File: src/rtl/disp_cmd_if.sv
// Command-byte / character-buffer bus for disp_cmd_decoder.
//   cmd_valid/cmd_data/cmd_ready : byte stream from the FIFO read stage
//   wr_en/wr_addr/wr_data        : one-cycle writes into the char/attr buffer
//   busy                         : screen clear in progress
//   cursor_addr                  : only when DISP_CMD_CURSOR_OUT_EN is defined
// master = byte source / buffer sink, slave = the decoder.
interface disp_cmd_if #(parameter int ADDR_W = 12) ();
  logic              cmd_valid;
  logic [7:0]        cmd_data;
  logic              cmd_ready;
  logic              wr_en;
  logic [ADDR_W-1:0] wr_addr;
  logic [15:0]       wr_data;
  logic              busy;
`ifdef DISP_CMD_CURSOR_OUT_EN
  logic [ADDR_W-1:0] cursor_addr;
  modport master (output cmd_valid, cmd_data,
                  input  cmd_ready, wr_en, wr_addr, wr_data, busy, cursor_addr);
  modport slave  (input  cmd_valid, cmd_data,
                  output cmd_ready, wr_en, wr_addr, wr_data, busy, cursor_addr);
`else
  modport master (output cmd_valid, cmd_data,
                  input  cmd_ready, wr_en, wr_addr, wr_data, busy);
  modport slave  (input  cmd_valid, cmd_data,
                  output cmd_ready, wr_en, wr_addr, wr_data, busy);
`endif
endinterface

File: src/rtl/disp_cmd_decoder.sv
// Text-terminal command decoder for the VGA character buffer.
// Printable bytes are written at the cursor with the current attribute;
// CR/LF/BS move the cursor; ESC sequences set attribute (ESC A a),
// position (ESC P r c) or clear the screen (ESC C, one cell per cycle).
// Ports:
//   clk  - system clock
//   rst  - synchronous active-high reset
//   bus  - disp_cmd_if.slave (command stream in, buffer writes out, busy)
// Optional: define DISP_CMD_CURSOR_OUT_EN to drive bus.cursor_addr.
module disp_cmd_decoder #(
  parameter int         COLS     = 100,
  parameter int         ROWS     = 37,
  parameter int         ADDR_W   = 12,
  parameter logic [7:0] DEF_ATTR = 8'h07
) (
  input  logic     clk,
  input  logic     rst,
  disp_cmd_if.slave bus
);
  localparam int RW    = (ROWS > 1) ? $clog2(ROWS) : 1;
  localparam int CW    = (COLS > 1) ? $clog2(COLS) : 1;
  localparam int CELLS = COLS * ROWS;
  localparam logic [RW-1:0]     ROW_MAX  = RW'(ROWS - 1);
  localparam logic [CW-1:0]     COL_MAX  = CW'(COLS - 1);
  localparam logic [ADDR_W-1:0] CELL_MAX = ADDR_W'(CELLS - 1);

  typedef enum logic [2:0] {S_NORM, S_ESC, S_ATTR, S_ROW, S_COL, S_CLEAR} state_t;

  state_t            state_q, state_d;
  logic [RW-1:0]     row_q, row_d, rowt_q, rowt_d;
  logic [CW-1:0]     col_q, col_d;
  logic [7:0]        attr_q, attr_d;
  logic [ADDR_W-1:0] clr_q, clr_d;
  logic              ready_q;
  logic              wr_en_q, wr_en_d;
  logic [ADDR_W-1:0] wr_addr_q, wr_addr_d;
  logic [15:0]       wr_data_q, wr_data_d;
  logic              accept;

  function automatic logic [ADDR_W-1:0] cell_addr(logic [RW-1:0] r, logic [CW-1:0] c);
    return ADDR_W'(r) * ADDR_W'(COLS) + ADDR_W'(c);
  endfunction

  // ready_q only marks "out of reset"; the clear state masks it.
  assign bus.cmd_ready = ready_q && (state_q != S_CLEAR);
  assign bus.busy      = (state_q == S_CLEAR);
  assign bus.wr_en     = wr_en_q;
  assign bus.wr_addr   = wr_addr_q;
  assign bus.wr_data   = wr_data_q;
  assign accept        = bus.cmd_valid && bus.cmd_ready;

  always_comb begin
    state_d   = state_q;
    row_d     = row_q;
    col_d     = col_q;
    rowt_d    = rowt_q;
    attr_d    = attr_q;
    clr_d     = clr_q;
    wr_en_d   = 1'b0;
    wr_addr_d = wr_addr_q;
    wr_data_d = wr_data_q;
    unique case (state_q)
      S_NORM: if (accept) begin
        if (bus.cmd_data >= 8'h20 && bus.cmd_data <= 8'h7E) begin
          wr_en_d   = 1'b1;
          wr_addr_d = cell_addr(row_q, col_q);
          wr_data_d = {attr_q, bus.cmd_data};
          if (col_q == COL_MAX) begin
            col_d = '0;
            row_d = (row_q == ROW_MAX) ? '0 : row_q + 1'b1;
          end else begin
            col_d = col_q + 1'b1;
          end
        end else begin
          case (bus.cmd_data)
            8'h0D:   col_d = '0;
            8'h0A:   row_d = (row_q == ROW_MAX) ? '0 : row_q + 1'b1;
            8'h08:   if (col_q != '0) col_d = col_q - 1'b1;
            8'h1B:   state_d = S_ESC;
            default: ;
          endcase
        end
      end
      S_ESC: if (accept) begin
        case (bus.cmd_data)
          8'h41: state_d = S_ATTR;
          8'h50: state_d = S_ROW;
          8'h43: begin
            state_d = S_CLEAR;
            attr_d  = DEF_ATTR;
            clr_d   = '0;
          end
          default: state_d = S_NORM;
        endcase
      end
      S_ATTR: if (accept) begin
        attr_d  = bus.cmd_data;
        state_d = S_NORM;
      end
      S_ROW: if (accept) begin
        rowt_d  = (int'(bus.cmd_data) >= ROWS) ? ROW_MAX : RW'(bus.cmd_data);
        state_d = S_COL;
      end
      S_COL: if (accept) begin
        // row is held back until here so the cursor moves in one step
        row_d   = rowt_q;
        col_d   = (int'(bus.cmd_data) >= COLS) ? COL_MAX : CW'(bus.cmd_data);
        state_d = S_NORM;
      end
      S_CLEAR: begin
        wr_en_d   = 1'b1;
        wr_addr_d = clr_q;
        wr_data_d = {DEF_ATTR, 8'h20};
        if (clr_q == CELL_MAX) begin
          state_d = S_NORM;
          row_d   = '0;
          col_d   = '0;
        end else begin
          clr_d = clr_q + 1'b1;
        end
      end
      default: state_d = S_NORM;
    endcase
  end

  always_ff @(posedge clk) begin
    if (rst) begin
      state_q   <= S_NORM;
      row_q     <= '0;
      col_q     <= '0;
      rowt_q    <= '0;
      attr_q    <= DEF_ATTR;
      clr_q     <= '0;
      ready_q   <= 1'b0;
      wr_en_q   <= 1'b0;
      wr_addr_q <= '0;
      wr_data_q <= '0;
    end else begin
      state_q   <= state_d;
      row_q     <= row_d;
      col_q     <= col_d;
      rowt_q    <= rowt_d;
      attr_q    <= attr_d;
      clr_q     <= clr_d;
      ready_q   <= 1'b1;
      wr_en_q   <= wr_en_d;
      wr_addr_q <= wr_addr_d;
      wr_data_q <= wr_data_d;
    end
  end

`ifdef DISP_CMD_CURSOR_OUT_EN
  // Follows the committed cursor one cycle later; parked at 0 while clearing.
  logic [ADDR_W-1:0] cursor_q;
  always_ff @(posedge clk) begin
    if (rst || state_q == S_CLEAR) cursor_q <= '0;
    else                           cursor_q <= cell_addr(row_q, col_q);
  end
  assign bus.cursor_addr = cursor_q;
`endif
endmodule

File: src/flat_wrapper.sv
// flat-port wrapper written by rule: the top's interface ports become plain ports
module disp_cmd_decoder_flat 
#(
  parameter int         COLS     = 100,
  parameter int         ROWS     = 37,
  parameter int         ADDR_W   = 12,
  parameter logic [7:0] DEF_ATTR = 8'h07
)
  (clk, rst, bus_cmd_valid, bus_cmd_data, bus_cmd_ready, bus_wr_en, bus_wr_addr, bus_wr_data, bus_busy);
  disp_cmd_if #(.ADDR_W(ADDR_W)) bus_i ();
  input  logic clk;
  input  logic rst;
  input wire logic [$bits(bus_i.cmd_valid)-1:0] bus_cmd_valid;
  input wire logic [$bits(bus_i.cmd_data)-1:0] bus_cmd_data;
  output wire logic [$bits(bus_i.cmd_ready)-1:0] bus_cmd_ready;
  output wire logic [$bits(bus_i.wr_en)-1:0] bus_wr_en;
  output wire logic [$bits(bus_i.wr_addr)-1:0] bus_wr_addr;
  output wire logic [$bits(bus_i.wr_data)-1:0] bus_wr_data;
  output wire logic [$bits(bus_i.busy)-1:0] bus_busy;
  assign bus_i.cmd_valid = bus_cmd_valid;
  assign bus_i.cmd_data = bus_cmd_data;
  assign bus_cmd_ready = bus_i.cmd_ready;
  assign bus_wr_en = bus_i.wr_en;
  assign bus_wr_addr = bus_i.wr_addr;
  assign bus_wr_data = bus_i.wr_data;
  assign bus_busy = bus_i.busy;
  disp_cmd_decoder #(.COLS(COLS), .ROWS(ROWS), .ADDR_W(ADDR_W), .DEF_ATTR(DEF_ATTR)) u_core (.clk(clk), .rst(rst), .bus(bus_i));
endmodule
File: config.mk
export PLATFORM = asap7
export DESIGN_NAME = disp_cmd_decoder_flat
export DESIGN_NICKNAME = d
export VERILOG_FILES = /design/src/rtl/disp_cmd_if.sv /design/src/rtl/disp_cmd_decoder.sv /design/src/flat_wrapper.sv
export SDC_FILE = /design/constraint.sdc
export NUM_CORES = 1
export LEC_CHECK = 0
export ABC_AREA = 1
export BUFFER_PORTS_ARGS = -buffer_cell BUFx2_ASAP7_75t_R
export CAP_MARGIN = 10
export CORE_ASPECT_RATIO = 0.7
export CORE_MARGIN = 1.5
export CORE_UTILIZATION = 45
export CORNER = TC
export CTS_BUF_LIST = BUFx4_ASAP7_75t_R BUFx8_ASAP7_75t_R BUFx16f_ASAP7_75t_R
export CTS_CLUSTER_SIZE = 28
export DETAILED_ROUTE_END_ITERATION = 6
export PLACE_DENSITY = 0.7
export SYNTH_ARGS = -nofsm -noshare
export SYNTH_HDL_FRONTEND = slang
export SYNTH_SLANG_ARGS = --single-unit
File: constraint.sdc
# times in ps, capacitances in fF
create_clock -name clk -period 860 [get_ports clk]
set_input_delay 86 -clock clk [delete_from_list [all_inputs] [get_ports clk]]
set_output_delay 86 -clock clk [all_outputs]
set_load 1 [all_outputs]
=== Yosys cells after proc, flatten, opt, wreduce, memory -nomap -nowiden ===
Index checks and enable logic that the tools add are counted.

* $add $sub $neg: 5
* Multiply operators: 1
* $lt $le $gt $ge: 4
* Equality and inequality tests: 32
* Muxes and demuxes: 45
* Reduce and logical (&&, ||, !) cells: 17

{| class="wikitable"
|+ Operators with widths
! kind !! number
|-
| 12-bit two-way mux || 5
|-
| 7-bit two-way mux || 7
|-
| 6-bit two-way mux || 8
|-
| 12-bit case mux with 2 select lines || 2
|-
| 16-bit two-way mux || 2
|-
| 16-bit case mux with 2 select lines || 1
|-
| 8-bit by 4-bit equality test with 1-bit output, second input constant || 3
|-
| 8-bit by 7-bit equality test with 1-bit output, second input constant || 3
|-
| 8-bit two-way mux || 3
|-
| 3-bit two-way mux || 7
|-
| 7-bit case mux with 3 select lines || 1
|-
| 2-bit by 1-bit != test with 1-bit output, second input constant || 9
|-
| 6-bit case mux with 3 select lines || 1
|-
| 8-bit by 6-bit >= comparator with 1-bit output, second input constant || 2
|-
| 8-bit case mux with 2 select lines || 1
|-
| 3-bit case mux with 5 select lines || 1
|-
| 7-bit case mux with 2 select lines || 1
|-
| 12-bit by 1-bit adder with 12-bit output, second input constant || 1
|-
| 12-bit by 7-bit adder with 12-bit output || 1
|-
| 12-bit equality test, second input constant || 1
|-
| 6-bit AND reduction || 2
|-
| 6-bit by 5-bit multiplier with 10-bit output, second input constant || 1
|-
| 3-bit case mux with 3 select lines || 1
|-
| 8-bit by 5-bit equality test with 1-bit output, second input constant || 1
|-
| other kinds (27) || 39
|}

* Register bits after elaboration: 72
* Bits of input ports: 11
* Output and inout port bits: 31
* Word-level logic and storage cells: 114

=== Longest topological paths before layout ===
* Word-level depth: 6
* Depth in mapped cells: 13

=== Worst setup path before layout ===
OpenSTA, ideal clock, no wires.

* Kind: register to register
* Start point: register u_core.row_q[1]
* End point: register u_core.wr_addr_q[9], in the netlist u_core.bus.wr_addr[9]
* Library setup time: 21.6 ps
* Data arrival time: 363.1 ps
* Path slack: 475.3 ps
* Stages on the path, launching flop included: 12
* Period minus slack after synthesis: 384.7 ps
* Path through: DFFHQNx1 -> BUFx3 -> BUFx6f -> OAI21x1 -> NAND3x1 -> NAND2x1 -> FAx1 -> INVx1 -> NOR3x1 -> NOR2x1 -> OR3x1 -> AOI21x1

* Longest elaborated chain between the ends: 5

{| class="wikitable"
|+ RTL lines
! element !! RTL line !! text
|-
| start, declared || disp_cmd_decoder.sv:30 || <nowiki>logic [RW-1:0] row_q, row_d, rowt_q, rowt_d;</nowiki>
|-
| start signal, assigned || disp_cmd_decoder.sv:140 || <nowiki>row_q <= row_d;</nowiki>
|-
| 6-bit by 5-bit multiplier with 10-bit output || disp_cmd_decoder.sv:41 || <nowiki>return ADDR_W'(r) * ADDR_W'(COLS) + ADDR_W'(c);</nowiki>
|-
| 12-bit by 7-bit adder with 12-bit output || disp_cmd_decoder.sv:41 ||
|-
| 12-bit two-way mux || disp_cmd_decoder.sv:64 || <nowiki>if (bus.cmd_data >= 8'h20 && bus.cmd_data <= 8'h7E) begin</nowiki>
|-
| 12-bit two-way mux || disp_cmd_decoder.sv:63 || <nowiki>S_NORM: if (accept) begin</nowiki>
|-
| 12-bit case mux with 2 select lines || disp_cmd_decoder.sv:62 || <nowiki>unique case (state_q)</nowiki>
|-
| end signal, assigned || disp_cmd_decoder.sv:147 || <nowiki>wr_addr_q <= wr_addr_d;</nowiki>
|-
| end, declared || disp_cmd_decoder.sv:36 || <nowiki>logic [ADDR_W-1:0] wr_addr_q, wr_addr_d;</nowiki>
|}

Every way passes these cells. The select of a mux whose other input is x is not followed.
A chain may end at the register's enable or synchronous reset.

=== Worst setup path after layout ===
* Start point: register u_core.row_q[1]
* End point: register u_core.wr_addr_q[10], in the netlist u_core.bus.wr_addr[10]

The elaborated chain is that of the path after synthesis.

==> reports/results.ini <==
[sta]
finalHoldViolations = 0
clock_skew_ps = 4.85
tightest_slew_ps = 182
period_needed_ps = 492
slew_violations = 0
rsz0062_at_grt = no
tns_ps = 0
setup_viol = 0
max-slew-margin-rel = 0.431
fin_crit_sh = 0.572
clock.fmax_mhz = 2030

[setup_path]
crit_top_cell = NAND2x1
end_kind = register
start_kind = register
r2r_cells = 11
r2r_setup_slack_ps = 368
cpPeakStageDelay_ps = 132
crit_type = reg2reg
r2r-end = u_core.bus.wr_addr[10]
path_buf_inv = 1
slowest_stage = DFFHQNx1
worstPathMaxFanout = 16
r2r-start = u_core.row_q[1]
critPathTopFamily = simple AND/OR/NAND/NOR gates
crit_chain = NOR2x2 -> NAND2x1 -> NAND3x1 -> NAND2x1 -> FAx1 -> INVx1 -> NOR3x1 -> NAND3x1 -> NAND2x1 -> AOI21x1 -> AOI21x1
arrival_ps = 550
required_ps = 918

[floorplan]
dieArea_um2 = 251
rows = 39
start_util = 0.459
die_h_um = 13.7
coreArea_um2 = 161
chipWidth_um = 18.3
ioPinCount = 42

[final_layout]
layout-drive-gt1-share = 0.254
final_cells = 747
diodes = 0
final_nets = 679
area_growth_syn_to_layout_pct = 6.55

[grt]
grtUsageTotal = 0.0761
grt_max_degree = 27
grt_pass1_vias = 4931
gr-total-overflow = 0
grt_pass1_wl_mm = 2.53

[synthesis]
synth-seq-cells = 72
synthCells = 639
avgSynthCellArea_um2 = 0.116
ys_seq_area_frac = 0.284
ys.flop_type = DFFHQNx1
async_flop_share = 0
ys_warn_count = 1
netlist_area_um2 = 73.9
yosys.cell_types.count = 40
syn_nets = 653

[flow_run]
max_cap_violations = 0

[drt]
wl_mm = 1.57
initialDrtViolationCount = 129
vias = 5478
wl_per_cell_um = 2.10
antenna_left = 0
drc = 0
routed_via_density = 7.33
dr.pass1.iters = 3

[status]
status = finished, final reports clean

[min_path]
whs_path_depth = 1
hold_end = u_core.rowt_q[5]
hold_path_class = reg2reg
hold_start = u_core.rowt_q[5]

[place]
post-dp-hpwl_mm = 1.26
numPortBuffers = 41
dp_cells = 732
globalplace.congestion = 0.615

[power]
ir_drop_v = 0.00164
powerDensity_nw_per_um2 = 6060
leakage_nw = 70.4

[clock_network]
ctsHtreeMaxLevel = 3
cts_sinks = 72
clkLatencyLatePin_ps = 64
post-cts-setup-buffer-count = 0
cts-root-buf = BUFx4
cts_tree = done
clkTransAtPathRegs_ps = 23
cts_resized = 0
cts_buffer_depth = 2
ctsHoldBuffers = 0
cts-buffers-inserted = 9

layout by cell type (no fill, tap or decap), types with 2 or more instances in the layout:
master / Yosys / final
MAJx2: 2 / 2
NOR2x1: 53 / 53
AND3x1: 34 / 34
AOI221x1: 4 / 4
XOR2x2: 11 / 11
INVx3: 3 / 4
AND4x1: 3 / 3
AOI21x1: 34 / 34
BUFx4: 0 / 11
NOR2x2: 5 / 5
AND5x1: 3 / 3
NAND2x1: 53 / 53
OR3x1: 12 / 12
BUFx2: 17 / 41
FAx1: 3 / 3
XNOR2x2: 5 / 5
AOI211x1: 4 / 4
AO21x1: 42 / 42
OA21x2: 32 / 32
AND2x2: 38 / 38
NOR3x1: 2 / 2
OA22x2: 2 / 2
OAI21x1: 32 / 32
INVx2: 6 / 7
NAND2x2: 5 / 5
AO32x1: 14 / 14
OAI22x1: 5 / 5
AO22x1: 11 / 11
INVx1: 101 / 101
AOI22x1: 6 / 6
DFFHQNx1: 72 / 72
NAND3x1: 9 / 9
worst max path at each step:
stage                         start                      to  slack [ps]  cells past startpoint
floorplan           u_core.row_q[1]   u_core.bus.wr_addr[9]         475                     11
finish              u_core.row_q[1]  u_core.bus.wr_addr[10]         368                     11
global placement    u_core.row_q[1]   u_core.bus.wr_addr[9]         387                      9
global route        u_core.row_q[1]  u_core.bus.wr_addr[11]         347                     11
CTS                 u_core.row_q[1]  u_core.bus.wr_addr[11]         370                     11
detailed placement  u_core.row_q[1]  u_core.bus.wr_addr[10]         375                     11
flip-flops by register name (all words and copies together), names as in the netlist:
register and flops:
u_core.bus.wr_data 16, u_core.bus.wr_addr 12, u_core.clr_q 12, u_core.attr_q 8
u_core.col_q 7, u_core.row_q 6, u_core.rowt_q 6, u_core.state_q 3
u_core.bus.wr_en 1, u_core.ready_q 1
metrics by stage:
stage / hold slack (ps) / total power, mW / worst slack [ps] / utilization / instance area [um2]
6_report: 58.0 / 0.478 / 368 / 0.490 / 78.8
5_1_grt: 61.0 / 0.495 / 347 / 0.490 / 78.8
4_1_cts: 57.9 / 0.478 / 370 / 0.490 / 78.8
3_5_place_dp: 58.0 / 0.412 / 375 / 0.479 / 77.0
3_3_place_gp: 57.3 / 0.409 / 387 / 0.479 / 77.0
2_1_floorplan: 51.3 / 0.390 / 475 / - / 73.9
power breakdown:
group          switching [mW]  internal [mW]  total (mW)
sequential             0.0308          0.124       0.154
combinational           0.153          0.101       0.254
clock                  0.0343         0.0353      0.0696
cell usage after synthesis, types with 2 or more instances:
cell type  instances  share of area
AND4x1             3         0.0041
AO32x1            14          0.022
XNOR2x2            5          0.011
OAI21x1           32          0.050
BUFx3              7         0.0083
AO21x1            42          0.050
AND3x1            34          0.040
BUFx2             17          0.017
NAND3x1            9          0.020
BUFx6f             2         0.0039
NOR2x1            53          0.063
AO22x1            11          0.020
FAx1               3         0.0083
MAJx2              2         0.0035
INVx3              3         0.0030
OR3x1             12          0.014
NOR2x2             5         0.0099
INVx2              6         0.0047
XOR2x2            11          0.024
INVx1            101          0.060
OA22x2             2         0.0039
AOI211x1           4         0.0095
NAND2x2            5         0.0099
AND5x1             3         0.0047
NAND2x1           53          0.063
NOR3x1             2         0.0043
AOI22x1            6          0.012
AND2x2            38          0.045
AOI21x1           34          0.054
OA21x2            32          0.044
DFFHQNx1          72           0.28
AOI221x1           4          0.011
OAI22x1            5         0.0099
area by class of cell:
cell class,count,area [um2]
repair buffers,42,3.08
clock inverters,2,0.131
clock buffers,13,1.62
well taps,78,2.27
inverters,110,4.99
flip-flops and latches,72,21.0
fillers,825,82.1
multi-input cells,430,45.7
worst register-to-register path, stage by stage (launching register included):
cell      delay, ps
DFFHQNx1        132
NOR2x2           55
NAND2x1          33
NAND3x1          23
NAND2x1          22
FAx1             88
INVx1            34
NOR3x1           35
NAND3x1          24
NAND2x1          14
AOI21x1          15
AOI21x1          11
cell families after synthesis:
| logic type | synth area share |
|---|---|
| AO/OA/AOI/OAI | 0.287 |
| XOR/XNOR | 0.0347 |
| adder cells (fa/ha/maj) | 0.0118 |
| buffers and inverters | 0.0980 |
| flip-flops | 0.284 |
| AND/OR/NAND/NOR | 0.284 |
layer usage:
| layer | wire [um] | global-route usage |
|---|---|---|
| M2 | 678 | 0.201 |
| M4 | 183 | 0.0227 |
| M3 | 686 | 0.135 |
| M5 | 21 | 0.0121 |
| M7 | 0 | 0 |
| M6 | 0 | 0 |
Note: power is estimated with default switching activity, not from simulation.
